**config.mk**
```make
export PLATFORM = asap7
export DESIGN_NAME = stream_read_sequencer
export DESIGN_NICKNAME = d
export VERILOG_FILES = /design/src/rtl/stream_read_sequencer.sv
export SDC_FILE = /design/constraint.sdc
export NUM_CORES = 1
export LEC_CHECK = 0
export BUFFER_PORTS_ARGS = -buffer_cell BUFx2_ASAP7_75t_R
export CAP_MARGIN = 25
export CORE_MARGIN = 1.5
export CORE_UTILIZATION = 60
export CORNER = TC
export CTS_CLUSTER_SIZE = 10
export DETAILED_ROUTE_END_ITERATION = 7
export PLACE_DENSITY = 0.83
export SLEW_MARGIN = 0
export SYNTH_ARGS = -nofsm -noshare
export SYNTH_HDL_FRONTEND = slang
export SYNTH_SLANG_ARGS = --single-unit
```
**constraint.sdc**
```tcl
# times in ps, capacitances in fF
create_clock -name clk -period 402 [get_ports clk]
set_clock_uncertainty 5 [all_clocks]
set_input_delay 40.2 -clock clk [delete_from_list [all_inputs] [get_ports clk]]
set_output_delay 40.2 -clock clk [all_outputs]
set_load 2 [all_outputs]
```
**src/rtl/stream_read_sequencer.sv**
```systemverilog
// Read-side sequencer for the streaming register file: issues SRF reads for a
// requested beat count and returns the vectors to a slice over valid/ready.
module stream_read_sequencer #(
  parameter int NUM_STREAM_ID       = 5,
  parameter int MIN_VEC_LENGTH      = 16,
  parameter int NUM_TILES_PER_SLICE = 20,
  parameter int FIFO_DEPTH          = 4,
  parameter int LEN_W               = 8
) (
  input  logic                      clk,
  input  logic                      rst,
  input  logic                      req_valid,
  output logic                      req_ready,
  input  logic [NUM_STREAM_ID-1:0]  req_stream_id,
  input  logic [LEN_W-1:0]          req_length,
  output logic [NUM_STREAM_ID-1:0]  srf_stream_id,
  output logic                      srf_rd_en,
  input  logic [MIN_VEC_LENGTH-1:0] srf_data [NUM_TILES_PER_SLICE],
  output logic                      out_valid,
  input  logic                      out_ready,
  output logic [MIN_VEC_LENGTH-1:0] out_data [NUM_TILES_PER_SLICE],
  output logic                      out_last,
  output logic                      busy,
  output logic                      done
);

  localparam int PTR_W = $clog2(FIFO_DEPTH);
  localparam int CNT_W = PTR_W + 1;

  typedef enum logic [1:0] {
    IDLE  = 2'd0,
    ISSUE = 2'd1,
    DRAIN = 2'd2
  } state_t;

  state_t state_q, state_d;

  logic [NUM_STREAM_ID-1:0] id_q;
  logic [LEN_W-1:0]         remaining_q;
  logic [CNT_W-1:0]         outstanding_q;

  logic cap_vld_p0;
  logic cap_last_p0;

  logic [PTR_W-1:0] wr_ptr_q;
  logic [PTR_W-1:0] rd_ptr_q;
  logic [CNT_W-1:0] count_q;

  logic [MIN_VEC_LENGTH-1:0] data_mem [FIFO_DEPTH][NUM_TILES_PER_SLICE];
  logic                      last_mem [FIFO_DEPTH];

  logic accept;
  logic can_issue;
  logic issue;
  logic issue_last;
  logic push;
  logic pop;
  logic fifo_empty;
  logic drained;

  // outstanding counts FIFO occupancy plus reads still in the capture pipe,
  // so bounding it by FIFO_DEPTH is the whole overflow protection.
  assign accept     = req_valid && req_ready;
  assign can_issue  = outstanding_q < CNT_W'(FIFO_DEPTH);
  assign issue      = (state_q == ISSUE) && can_issue;
  assign issue_last = issue && (remaining_q == LEN_W'(1));
  assign fifo_empty = (count_q == '0);
  assign drained    = (outstanding_q == '0) && fifo_empty;
  assign push       = cap_vld_p0;
  assign pop        = out_valid && out_ready;

  always_ff @(posedge clk) begin
    if (!rst) begin
      state_q <= IDLE;
    end else begin
      state_q <= state_d;
    end
  end

  always_comb begin
    state_d = state_q;
    unique case (state_q)
      IDLE: begin
        if (accept) begin
          state_d = (req_length == '0) ? DRAIN : ISSUE;
        end
      end
      ISSUE: begin
        if (issue_last) begin
          state_d = DRAIN;
        end
      end
      DRAIN: begin
        if (drained) begin
          state_d = IDLE;
        end
      end
      default: state_d = IDLE;
    endcase
  end

  always_comb begin
    req_ready     = 1'b0;
    busy          = 1'b0;
    srf_rd_en     = 1'b0;
    srf_stream_id = '0;
    done          = 1'b0;
    unique case (state_q)
      IDLE: begin
        req_ready = rst;
      end
      ISSUE: begin
        busy          = 1'b1;
        srf_stream_id = id_q;
        srf_rd_en     = can_issue;
      end
      DRAIN: begin
        busy          = 1'b1;
        srf_stream_id = id_q;
        done          = drained;
      end
      default: begin
        req_ready = 1'b0;
      end
    endcase
  end

  always_ff @(posedge clk) begin
    if (!rst) begin
      id_q        <= '0;
      remaining_q <= '0;
    end else if (accept) begin
      id_q        <= req_stream_id;
      remaining_q <= req_length;
    end else if (issue) begin
      remaining_q <= remaining_q - LEN_W'(1);
    end
  end

  always_ff @(posedge clk) begin
    if (!rst) begin
      outstanding_q <= '0;
    end else begin
      unique case ({issue, pop})
        2'b10:   outstanding_q <= outstanding_q + CNT_W'(1);
        2'b01:   outstanding_q <= outstanding_q - CNT_W'(1);
        default: outstanding_q <= outstanding_q;
      endcase
    end
  end

  // ---- stage p0: SRF read issued last cycle, its data arrives this cycle ----
  always_ff @(posedge clk) begin
    if (!rst) begin
      cap_vld_p0  <= 1'b0;
      cap_last_p0 <= 1'b0;
    end else begin
      cap_vld_p0  <= issue;
      cap_last_p0 <= issue_last;
    end
  end

  always_ff @(posedge clk) begin
    if (!rst) begin
      wr_ptr_q <= '0;
      rd_ptr_q <= '0;
      count_q  <= '0;
    end else begin
      if (push) begin
        wr_ptr_q <= wr_ptr_q + PTR_W'(1);
      end
      if (pop) begin
        rd_ptr_q <= rd_ptr_q + PTR_W'(1);
      end
      unique case ({push, pop})
        2'b10:   count_q <= count_q + CNT_W'(1);
        2'b01:   count_q <= count_q - CNT_W'(1);
        default: count_q <= count_q;
      endcase
    end
  end

  always_ff @(posedge clk) begin
    if (push) begin
      data_mem[wr_ptr_q] <= srf_data;
      last_mem[wr_ptr_q] <= cap_last_p0;
    end
  end

  // ---- output stage: FIFO head presented to the slice ----
  assign out_valid = !fifo_empty;
  assign out_data  = data_mem[rd_ptr_q];
  assign out_last  = !fifo_empty && last_mem[rd_ptr_q];

endmodule

```
**asap7_excerpts/config.mk**
```make
# Some lines of asap7/config.mk
# A value set with ?= is a default, which the design's own settings replace.
export DONT_USE_CELLS          = *x1p*_ASAP7* *xp*_ASAP7*
export DONT_USE_CELLS          += SDF* ICG*
export IO_PLACER_H             ?= M4
export IO_PLACER_V             ?= M5
export PLACE_DENSITY ?= 0.60
export MIN_ROUTING_LAYER       ?= M2
export MIN_CLK_ROUTING_LAYER   ?= M4
export MAX_ROUTING_LAYER       ?= M7
```
**asap7_excerpts/tech.lef**
```lef
# Some lines of asap7/lef/asap7_tech_1x_201209.lef
LAYER M1
  TYPE ROUTING ;
  DIRECTION VERTICAL ;
  PITCH 0.036 ;
  WIDTH 0.018 ;
END M1
LAYER M2
  TYPE ROUTING ;
  DIRECTION HORIZONTAL ;
  WIDTH 0.018 ;
  PITCH 0.045 0.036 ;
END M2
LAYER M3
  TYPE ROUTING ;
  DIRECTION VERTICAL ;
  PITCH 0.036 ;
  WIDTH 0.018 ;
END M3
LAYER M4
  TYPE ROUTING ;
  DIRECTION HORIZONTAL ;
  PITCH 0.048 ;
  WIDTH 0.024 ;
END M4
LAYER M5
  TYPE ROUTING ;
  DIRECTION VERTICAL ;
  PITCH 0.048 ;
  WIDTH 0.024 ;
END M5
LAYER M6
  TYPE ROUTING ;
  DIRECTION HORIZONTAL ;
  PITCH 0.064 ;
  WIDTH 0.032 ;
END M6
LAYER M7
  TYPE ROUTING ;
  DIRECTION VERTICAL ;
  PITCH 0.064 ;
  WIDTH 0.032 ;
  TYPE ROUTING ;
  DIRECTION VERTICAL ;
END M7
# Some lines of asap7/lef/asap7sc7p5t_28_R_1x_220121a.lef
SITE asap7sc7p5t
  CLASS CORE ;
  SIZE 0.054 BY 0.270 ;
END asap7sc7p5t
```
**asap7_excerpts/setRC.tcl**
```tcl
# Some lines of asap7/setRC.tcl
# Resistance in kohm and capacitance in fF, per um of wire. Final timing uses extracted values instead.
set_layer_rc -layer M2 -resistance 4.62311E-02 -capacitance 1.84542E-01
set_layer_rc -layer M3 -resistance 3.63251E-02 -capacitance 1.53955E-01
set_layer_rc -layer M4 -resistance 2.03083E-02 -capacitance 1.89434E-01
set_layer_rc -layer M5 -resistance 1.93005E-02 -capacitance 1.71593E-01
set_layer_rc -layer M6 -resistance 1.18619E-02 -capacitance 1.76146E-01
set_layer_rc -layer M7 -resistance 1.25311E-02 -capacitance 1.47030E-01
set_wire_rc -signal -resistance 3.23151E-02 -capacitance 1.73323E-01
set_wire_rc -clock -resistance 5.13971E-02 -capacitance 1.44549E-01
```
**asap7_excerpts/cells.lib**
```liberty
/* An excerpt, not the whole library; the values are those that the flow read. Cells: for some kinds
   of gate, the type with the most total area after synthesis (run 1). Some cells of the worst setup
   path after synthesis (run 1) are included. Some of that path's arcs have their delay table, with
   only the index points near the path's slews and loads. Further tables are examples, with their
   first few index points only. Units and nominal conditions, the same in each file, are given once.
   Everything else is left out. */
/* asap7/lib/NLDM/asap7sc7p5t_AO_RVT_TT_nldm_211120.lib.gz */
library (asap7sc7p5t_AO_RVT_TT_nldm_211120) {
  delay_model : table_lookup;
  capacitive_load_unit (1,ff);
  leakage_power_unit : "1pW";
  time_unit : "1ps";
  voltage_unit : "1V";
  nom_temperature : 25;
  nom_voltage : 0.7;
  operating_conditions (PVT_0P7V_25C) {
    process : 1;
    temperature : 25;
    voltage : 0.7;
  }
  lu_table_template (delay_template_7x7_x1) {
    variable_1 : input_net_transition;
    variable_2 : total_output_net_capacitance;
  }
  power_lut_template (power_template_7x7_x1) {
    variable_1 : input_transition_time;
    variable_2 : total_output_net_capacitance;
  }
  cell (AO21x1_ASAP7_75t_R) {
    area : 0.08748;
    leakage_power () {
      value : 121.333;
    }
    pin (Y) {
      direction : output;
      function : "(A1 * A2) + (B)";
      timing () {
        related_pin : "A2";
        timing_sense : positive_unate;
        timing_type : combinational;
        cell_fall (delay_template_7x7_x1) {
          index_1 ("5, 10, 20");
          index_2 ("1.44, 2.88");
          values ( \
            "21.9158, 27.1458", \
            "23.341, 28.467", \
            "26.3504, 31.5679" \
          );
        }
      }
      internal_power () {
        related_pin : "B";
        when : "(!A1 * !A2)";
        rise_power (power_template_7x7_x1) {
          index_1 ("5, 10, 20");
          index_2 ("0.72, 1.44");
          values ( \
            "0.101072, 0.105126", \
            "0.096912, 0.100737", \
            "0.092836, 0.0960597" \
          );
        }
      }
    }
    pin (A1) {
      direction : input;
      capacitance : 0.556025;
    }
    pin (A2) {
      direction : input;
      capacitance : 0.57002;
    }
    pin (B) {
      direction : input;
      capacitance : 0.570737;
    }
  }
}
/* asap7/lib/NLDM/asap7sc7p5t_INVBUF_RVT_TT_nldm_220122.lib.gz */
library (asap7sc7p5t_INVBUF_RVT_TT_nldm_211120) {
  lu_table_template (delay_template_7x7_x1) {
    variable_1 : input_net_transition;
    variable_2 : total_output_net_capacitance;
  }
  cell (BUFx2_ASAP7_75t_R) {
    area : 0.0729;
    pin (Y) {
      direction : output;
      function : "A";
      timing () {
        related_pin : "A";
        timing_sense : positive_unate;
        timing_type : combinational;
        cell_rise (delay_template_7x7_x1) {
          index_1 ("10, 20");
          index_2 ("1.44, 2.88, 5.76, 11.52");
          values ( \
            "18.9382, 22.2233, 28.3809, 39.8884", \
            "22.2077, 25.515, 31.5351, 43.0399" \
          );
        }
      }
    }
    pin (A) {
      direction : input;
      capacitance : 0.534279;
    }
  }
}
/* asap7/lib/NLDM/asap7sc7p5t_SEQ_RVT_TT_nldm_220123.lib */
library (asap7sc7p5t_SEQ_RVT_TT_nldm_220123) {
  lu_table_template (delay_template_7x7) {
    variable_1 : input_net_transition;
    variable_2 : total_output_net_capacitance;
  }
  power_lut_template (passive_power_template_7x1) {
    variable_1 : input_transition_time;
  }
  cell (DFFHQNx1_ASAP7_75t_R) {
    area : 0.2916;
    leakage_power () {
      value : 229.737;
    }
    pin (QN) {
      direction : output;
      function : "IQN";
      timing () {
        related_pin : "CLK";
        timing_sense : non_unate;
        timing_type : rising_edge;
        cell_rise (delay_template_7x7) {
          index_1 ("5, 10");
          index_2 ("0.72, 1.44");
          values ( \
            "46.8856, 51.7585", \
            "48.6113, 53.4897" \
          );
        }
      }
    }
    pin (CLK) {
      direction : input;
      capacitance : 0.474736;
      internal_power () {
        when : "(!D * !QN)";
        fall_power (passive_power_template_7x1) {
          index_1 ("5, 10");
          values ( \
            "0.573837, 0.570405" \
          );
        }
      }
    }
    pin (D) {
      direction : input;
      capacitance : 0.558822;
    }
    ff (IQN,IQNN) {
      clocked_on : "CLK";
      next_state : "!D";
    }
  }
}
/* asap7/lib/NLDM/asap7sc7p5t_SIMPLE_RVT_TT_nldm_211120.lib.gz */
library (asap7sc7p5t_SIMPLE_RVT_TT_nldm_211120) {
  lu_table_template (delay_template_7x7_x1) {
    variable_1 : input_net_transition;
    variable_2 : total_output_net_capacitance;
  }
  cell (NOR2x1_ASAP7_75t_R) {
    area : 0.08748;
    leakage_power () {
      value : 82.0628;
    }
    pin (Y) {
      direction : output;
      function : "(!A * !B)";
      timing () {
        related_pin : "B";
        timing_sense : negative_unate;
        timing_type : combinational;
        cell_fall (delay_template_7x7_x1) {
          index_1 ("20, 40, 80");
          index_2 ("0.72, 1.44");
          values ( \
            "11.6821, 14.8341", \
            "15.2783, 19.5744", \
            "20.1884, 25.9605" \
          );
        }
      }
    }
    pin (A) {
      direction : input;
      capacitance : 1.00136;
    }
    pin (B) {
      direction : input;
      capacitance : 1.01718;
    }
  }
}
```
---- The excerpt's cells in the synthesized netlist (run 1) ----
instances and area
  cell                           number  area (sq um)
  DFFHQNx1                       1313    382.871
  AO21x1                         1932    169.011
  NOR2x1                         1287    112.587
  BUFx2                          299     21.797
  types not in the excerpt (34)  1948    157.377
  total                          6779    843.643

---- Slew, load and delay along the worst setup path after synthesis (run 1) ----
No wires, ideal clock.
start of the path
  path type ............................... reg-to-output
  launch clock arrival .................... 0.0 ps
arcs
  cell      pins       transitions   input slew (ps)  load (fF)  arc delay (ps)
  DFFHQNx1  CLK to QN  rise to rise  0.0              0.53       43.9
  BUFx2     A to Y     rise to rise  16.1             3.30       25.1
  BUFx3     A to Y     rise to rise  18.5             5.63       26.3
  BUFx3     A to Y     rise to rise  20.7             5.34       26.5
  BUFx2     A to Y     rise to rise  19.9             10.17      40.3
  NOR2x1    B to Y     rise to fall  48.0             0.57       15.3
  AO21x1    B to Y     fall to fall  15.5             0.57       22.8
  AO21x1    A2 to Y    fall to fall  9.0              2.00       25.1
at the end point
  arrival time ............................ 225.4 ps
  required time ........................... 356.8 ps
  slack ................................... 131.4 ps

==> results of run 1 <==
worst max-delay path: cells and delay by family, from the launching register on:
family | cells | cell delay (ps)
flops | 1 | 75
compound gates | 2 | 123
buf+inv | 3 | 70
where the power goes:
part	internal, W	switching [W]	total (W)
registers	0.00566	0.000625	0.00628
logic	0.00300	0.00270	0.00569
clock network	0.00262	0.00173	0.00436
total	0.0113	0.00505	0.0163
sequential cells by signal (all words and copies together), names as in the netlist, named ones only:
| name | count |
|---|---|
| rd_ptr_q | 2 |
| remaining_q | 8 |
| count_q | 3 |
| data_mem | 1280 |
| id_q | 5 |
| cap_last_p0 | 1 |
| cap_vld_p0 | 1 |
| state_q | 2 |
| last_mem | 4 |
| outstanding_q | 3 |
| wr_ptr_q | 2 |
through the flow:
step	utilization, %	setup WS (ps)
final	79.43	-110.5
after global routing	79.43	-110.9
after global placement	62.60	62.55
after CTS	76.05	-52.83
after floorplan	-	131.4
after detailed placement	62.60	59.55
cell usage after synthesis (2+ instances only):
cell type and number:
AO21x1 1932, DFFHQNx1 1313, NOR2x1 1287, INVx1 662, AND2x2 332, NAND2x1 332
OA211x2 325, BUFx2 299, BUFx3 181, BUFx12f 23, AND3x1 19, OA21x2 16
OR3x1 10, BUFx6f 7, XNOR2x2 5, AND4x1 4, AOI21x1 4, AO32x1 3
XOR2x2 3, AND5x1 2, OR2x2 2, OR4x1 2
logic make-up after synthesis:
family	synth area share [%]
xor gates and xnor gates	0.1521
DFF	45.38
AOI/OAI and AO/OA	24.89
buffers and inverters	8.772
and+or+nand+nor	20.81
layout make-up:
class / instances / area, um2
timing repair buffer: 2827 / 244.8
tap: 346 / 10.09
sequential: 1313 / 382.9
multi-input combinational: 4290 / 388.2
clock buffer: 161 / 49.02
inverter: 665 / 29.35
fill: 4068 / 287.2
timing repair inverter: 2 / 0.1750
clock inverter: 14 / 4.578
path summary, 6_finish.rpt:
check / slack (ps) / end / startpoint
worst min register to register: 50 / last_mem[0] / last_mem[0]
worst max register to register: -9 / data_mem[1][118] / cap_vld_p0
worst max-delay path: -110 / out_last / flip-flop
worst min-delay path: 10 / count_q[0] / out_ready
layout by cell type, fill, tap and decap left out, types with 72 or more instances in the layout:
cell type  instances
OA211x2          325
NOR2x1          1285
BUFx3            196
AND2x2           332
AO21x1          1930
BUFx2           2421
BUFx12f           72
DFFHQNx1        1311
NAND2x1          310
BUFx16f          190
INVx1            661
metal layers:
metal  GRT usage, %  vias to the layer above  share of wire, %
M7           0.2649                        -              0.15
M6          0.07783                       10              0.12
M5            6.261                       52               6.6
M4            5.947                     1690                16
M3            35.69                     8752                51
M2            34.44                    39145                26
M1                -                    26796                 -
what timing repair did:
action	CTS	global route
setup buffers	11	27
cloned	73	47
gates resized for setup	221	210
pin swaps	67	38
endpoints found under the setup margin	321	323
endpoints found under the hold margin	1309	328
hold buffers	1533	356
==> reports/qor.yml, run 1 <==
synth:
  ys_types: 38
  synth.net_count: 7116
  syn_area_um2: 843.6
  synth_warnings: 1
  synthCells: 6779
  synth.area.top_cells: "DFFHQNx1 (45%), AO21x1 (20%), NOR2x1 (13%)"
  synthArstFlopShare_pct: 0
  ys.flop_type: "DFFHQNx1"
  avgSynthCellArea_um2: 0.1244
  yosys_register_bits: 1313
  synth_largest_area_cell: "DFFHQNx1"
  synth-seq-area-share_pct: 45.38
  yosysTopAreaCellShare_pct: 45.38
cells_and_area:
  area_growth_pct: 31.48
  final_cell_area_um2: 1109
  nNetsFinal: 9585
  drive_gt1_share_pct: 40.21
  layoutNonFillerInstCount: 9618
  n_antenna_cell: 0
detailed_routing:
  routed_wl_um: 28080
  drc: 0
  drtPass1Iterations: 6
  dr_total_vias: 76445
  dr_wl_m3_um: 14240
  routed_via_density: 7.948
  drtIter0Drc: 1981
  wl_per_cell_um: 2.919
  dr_wl_m4_um: 4509
  ant_nets: 0
  wl_m2_um: 7383
sta:
  slew_viol_final: 0
  setup_viol: 323
  finalCritPeriodShare_pct: 127.5
  final_hold_viol_count: 0
  fmax_mhz: 1951
  slew_headroom_pct: 18.11
  finalSetupTns_ps: -13755
  tightest_slew_ps: 262.0
  finalCriticalPeriod_ps: 512.5
  rsz0062_at_grt: "yes"
  setup_ws_ps: -110.5
  whs_ps: 10.32
critical_path:
  worstSetupPathType: "flip-flop to output pin"
  crit_chain: "BUFx6f, BUFx16f, OA211x2, OA21x2, BUFx2"
  path_max_fanout: 100
  cp_slowest_stage_delay_ps: 95
  r2r_cells: 7
  worstSetupStartpointType: "flip-flop"
  arrival_ps: 467
  end_kind: "output pin"
  cp.required_ps: 357
  slowest_stage: "OA211x2"
floorplan:
  die_width_um: 40.50
  initial_core_util_pct: 60.42
  die_h_um: 40.50
  rows: 138
  ios: 668
  dieArea_um2: 1640
  core_area_um2: 1396
power_and_ir_drop:
  p_leak_nw: 1185
  total_power_w: 0.01633
  peakVddDrop_uv: 9797
  power.density_nw_per_um2: 14720
place:
  dp_hpwl_um: 11760
  post-place-cells: 7395
  dpl_cell_area_um2: 874.1
  routabilityCongestion: 0.5712
  portBuffers: 667
global_route:
  grt_pass1_vias: 66443
  globalRouteTotalUtil_pct: 16.93
  grt-ovfl-total: 0
  grt_max_degree: 105
  grt_pass1_wl_um: 36220
outcome:
  outcome: "finished, violations left"
  violations: "negative setup slack"
clocking:
  cts_sinks: 1313
  cts_tree: "done"
  clkTransAtPathRegs_ps: 11
  numCtsBuffers: 149
  htree_levels: 4
  clk_path_buf_depth: 3
  worstSkewPairLatency_ps: 123
  root_buffer: "BUFx8"
job:
  cap_violations: 0
hold_path:
  min_path_cells: 5
  hp-class: "primary input to flip-flop"
Power figures use the tool's default switching activity.
==> run 2, diff against run 1 <==
CORE_UTILIZATION = 54   (was 60)
PLACE_DENSITY = 0.79   (was 0.83)
clock period = 410 ps   (was 402 ps; I/O delays follow)
==> run 2 against run 1 <==
Compared with the run above:
- the run still ends with negative setup slack unresolved
- clock-buffer cell count shrank 7
- critical path depth did not move
- cell count is essentially flat
- non-clock buffer count fell by 17
- wire length is 12% lower
- core utilization decreased by 8.5 points
- die area is 10% higher
- first-iteration DRC count is 12% lower
- register-to-register slack better by 41 ps
- combinational power fell by 5.1%
- sequential share of layout area rose by 0.40 points
- largest cell class unchanged
- largest power group unchanged
==> reports/qor.yml, run 2 (same netlist as run 1, synthesis figures left out) <==
floorplan:
  rows: 145
  core_area_um2: 1545
  die_width_um: 42.53
  ios: 668
  dieArea_um2: 1808
  die_h_um: 42.53
  initial_core_util_pct: 54.59
hold_path:
  hp-class: "primary input to flip-flop"
clocking:
  cts_tree: "done"
  clk_path_buf_depth: 3
  root_buffer: "BUFx8"
  clkTransAtPathRegs_ps: 11
  numCtsBuffers: 149
  htree_levels: 4
  cts_sinks: 1313
  worstSkewPairLatency_ps: 127
detailed_routing:
  wl_per_cell_um: 2.570
  routed_via_density: 7.548
  drtIter0Drc: 1747
  routed_wl_um: 24700
  dr_total_vias: 72532
  drtPass1Iterations: 5
  ant_nets: 0
  drc: 0
cells_and_area:
  seqCellArea_um2: 382.9
  final_cell_area_um2: 1096
  n_antenna_cell: 0
  multi_input_area_um2: 388.0
  largest_reg_flops: 1280
  final_cell_mix: "BUFx2 (2461), AO21x1 (1931), DFFHQNx1 (1311)"
  mostFrequentLayoutCell: "BUFx2"
  regMostFlops: "data_mem"
  nNetsFinal: 9567
  fillCellCount: 5657
  reg_top3: "data_mem x1280, remaining_q x8, id_q x5"
  area_growth_pct: 29.96
  drive_gt1_share_pct: 40.00
outcome:
  violations: "negative setup slack"
  outcome: "finished, violations left"
place:
  routabilityCongestion: 0.5794
  dp_hpwl_um: 12440
  dpl_cell_area_um2: 876.4
  portBuffers: 667
sta:
  finalCriticalPeriod_ps: 451.2
  slew_viol_final: 0
  finalCritPeriodShare_pct: 110.0
  setup_ws_ps: -41.15
  slew_headroom_pct: 28.21
  fmax_mhz: 2217
  setup_viol: 321
  whs_ps: 10.75
  final_hold_viol_count: 0
  tightest_slew_ps: 229.7
  rsz0062_at_grt: "yes"
global_route:
  globalRouteTotalUtil_pct: 13.81
  grt_pass1_vias: 62697
  grt_pass1_wl_um: 32740
  grt_max_degree: 107
  grt-ovfl-total: 0
critical_path:
  arrival_ps: 405
  path_max_fanout: 43
  worstSetupStartpointType: "flip-flop"
  cp.required_ps: 364
  worstSetupPathType: "flip-flop to output pin"
  end_kind: "output pin"
power_and_ir_drop:
  peakVddDrop_uv: 5624
  p_leak_nw: 1140
  power.density_nw_per_um2: 14350
  total_power_w: 0.01574
job:
  cap_violations: 0
==> run 2: per-layer routing <==
layer | wire length [um] | vias to the layer above | GRT usage [%]
M7 | 23 | - | 0
M6 | 10 | 6 | 0
M5 | 1231 | 16 | 4.169
M4 | 3644 | 1101 | 4.482
M3 | 12310 | 6710 | 28.63
M2 | 7479 | 37947 | 30.01
M1 | - | 26752 | -
==> run 2: what timing repair did <==
action	CTS	global route
hold buffers	1530	364
gates resized for setup	125	270
gates cloned	9	48
endpoints found under the setup margin	321	321
hold endpoints to repair	1309	357
setup buffers	18	23
pin swaps	41	119
==> run 2: final cells by class <==
type	instances	area share, %
multi-input combinational	4290	35.39
sequential	1313	34.93
timing repair buffer	2810	21.17
clock buffer	154	4.424
inverter	665	2.692
tap	363	0.9655
clock inverter	13	0.4255
timing repair inverter	1	0.007979
==> run 2: final timing paths <==
check	startpoint	endpoint	slack (ps)	cells past startpoint
worst max-delay path	flip-flop	out_data[79]	-41	5
worst min-delay path	srf_data[271]	data_mem[3][271]	11	6
worst max register to register	wr_ptr_q[1]	data_mem[2][190]	32	6
worst min register to register	last_mem[0]	last_mem[0]	57	1
==> run 2: report_power, final <==
part	internal (W)	leakage, nW	switching (W)
Clock	0.00255	81.5	0.00166
Combinational	0.00288	765	0.00252
Sequential	0.00555	294	0.000585
Total	0.0110	1140	0.00476
==> run 2: metrics by stage <==
| step | TNS, ps | setup WS (ps) | utilization (%) | std cells |
|---|---|---|---|---|
| after global routing | -15031 | -60.35 | 70.94 | 9609 |
| final | -8693 | -41.15 | 70.94 | 9609 |
| after detailed placement | 0 | 58.56 | 56.71 | 7452 |
| after floorplan | 0 | 138.6 | - | 6779 |
| after global placement | 0 | 61.02 | 56.71 | 7452 |
| after CTS | -10951 | -44.31 | 67.92 | 9176 |
==> run 2: worst max-delay path, cell delays in order (launching register included) <==
cell	delay, ps
DFFHQNx3	78
BUFx12f	28
BUFx24	37
OA211x2	50
AO21x1	24
BUFx2	23
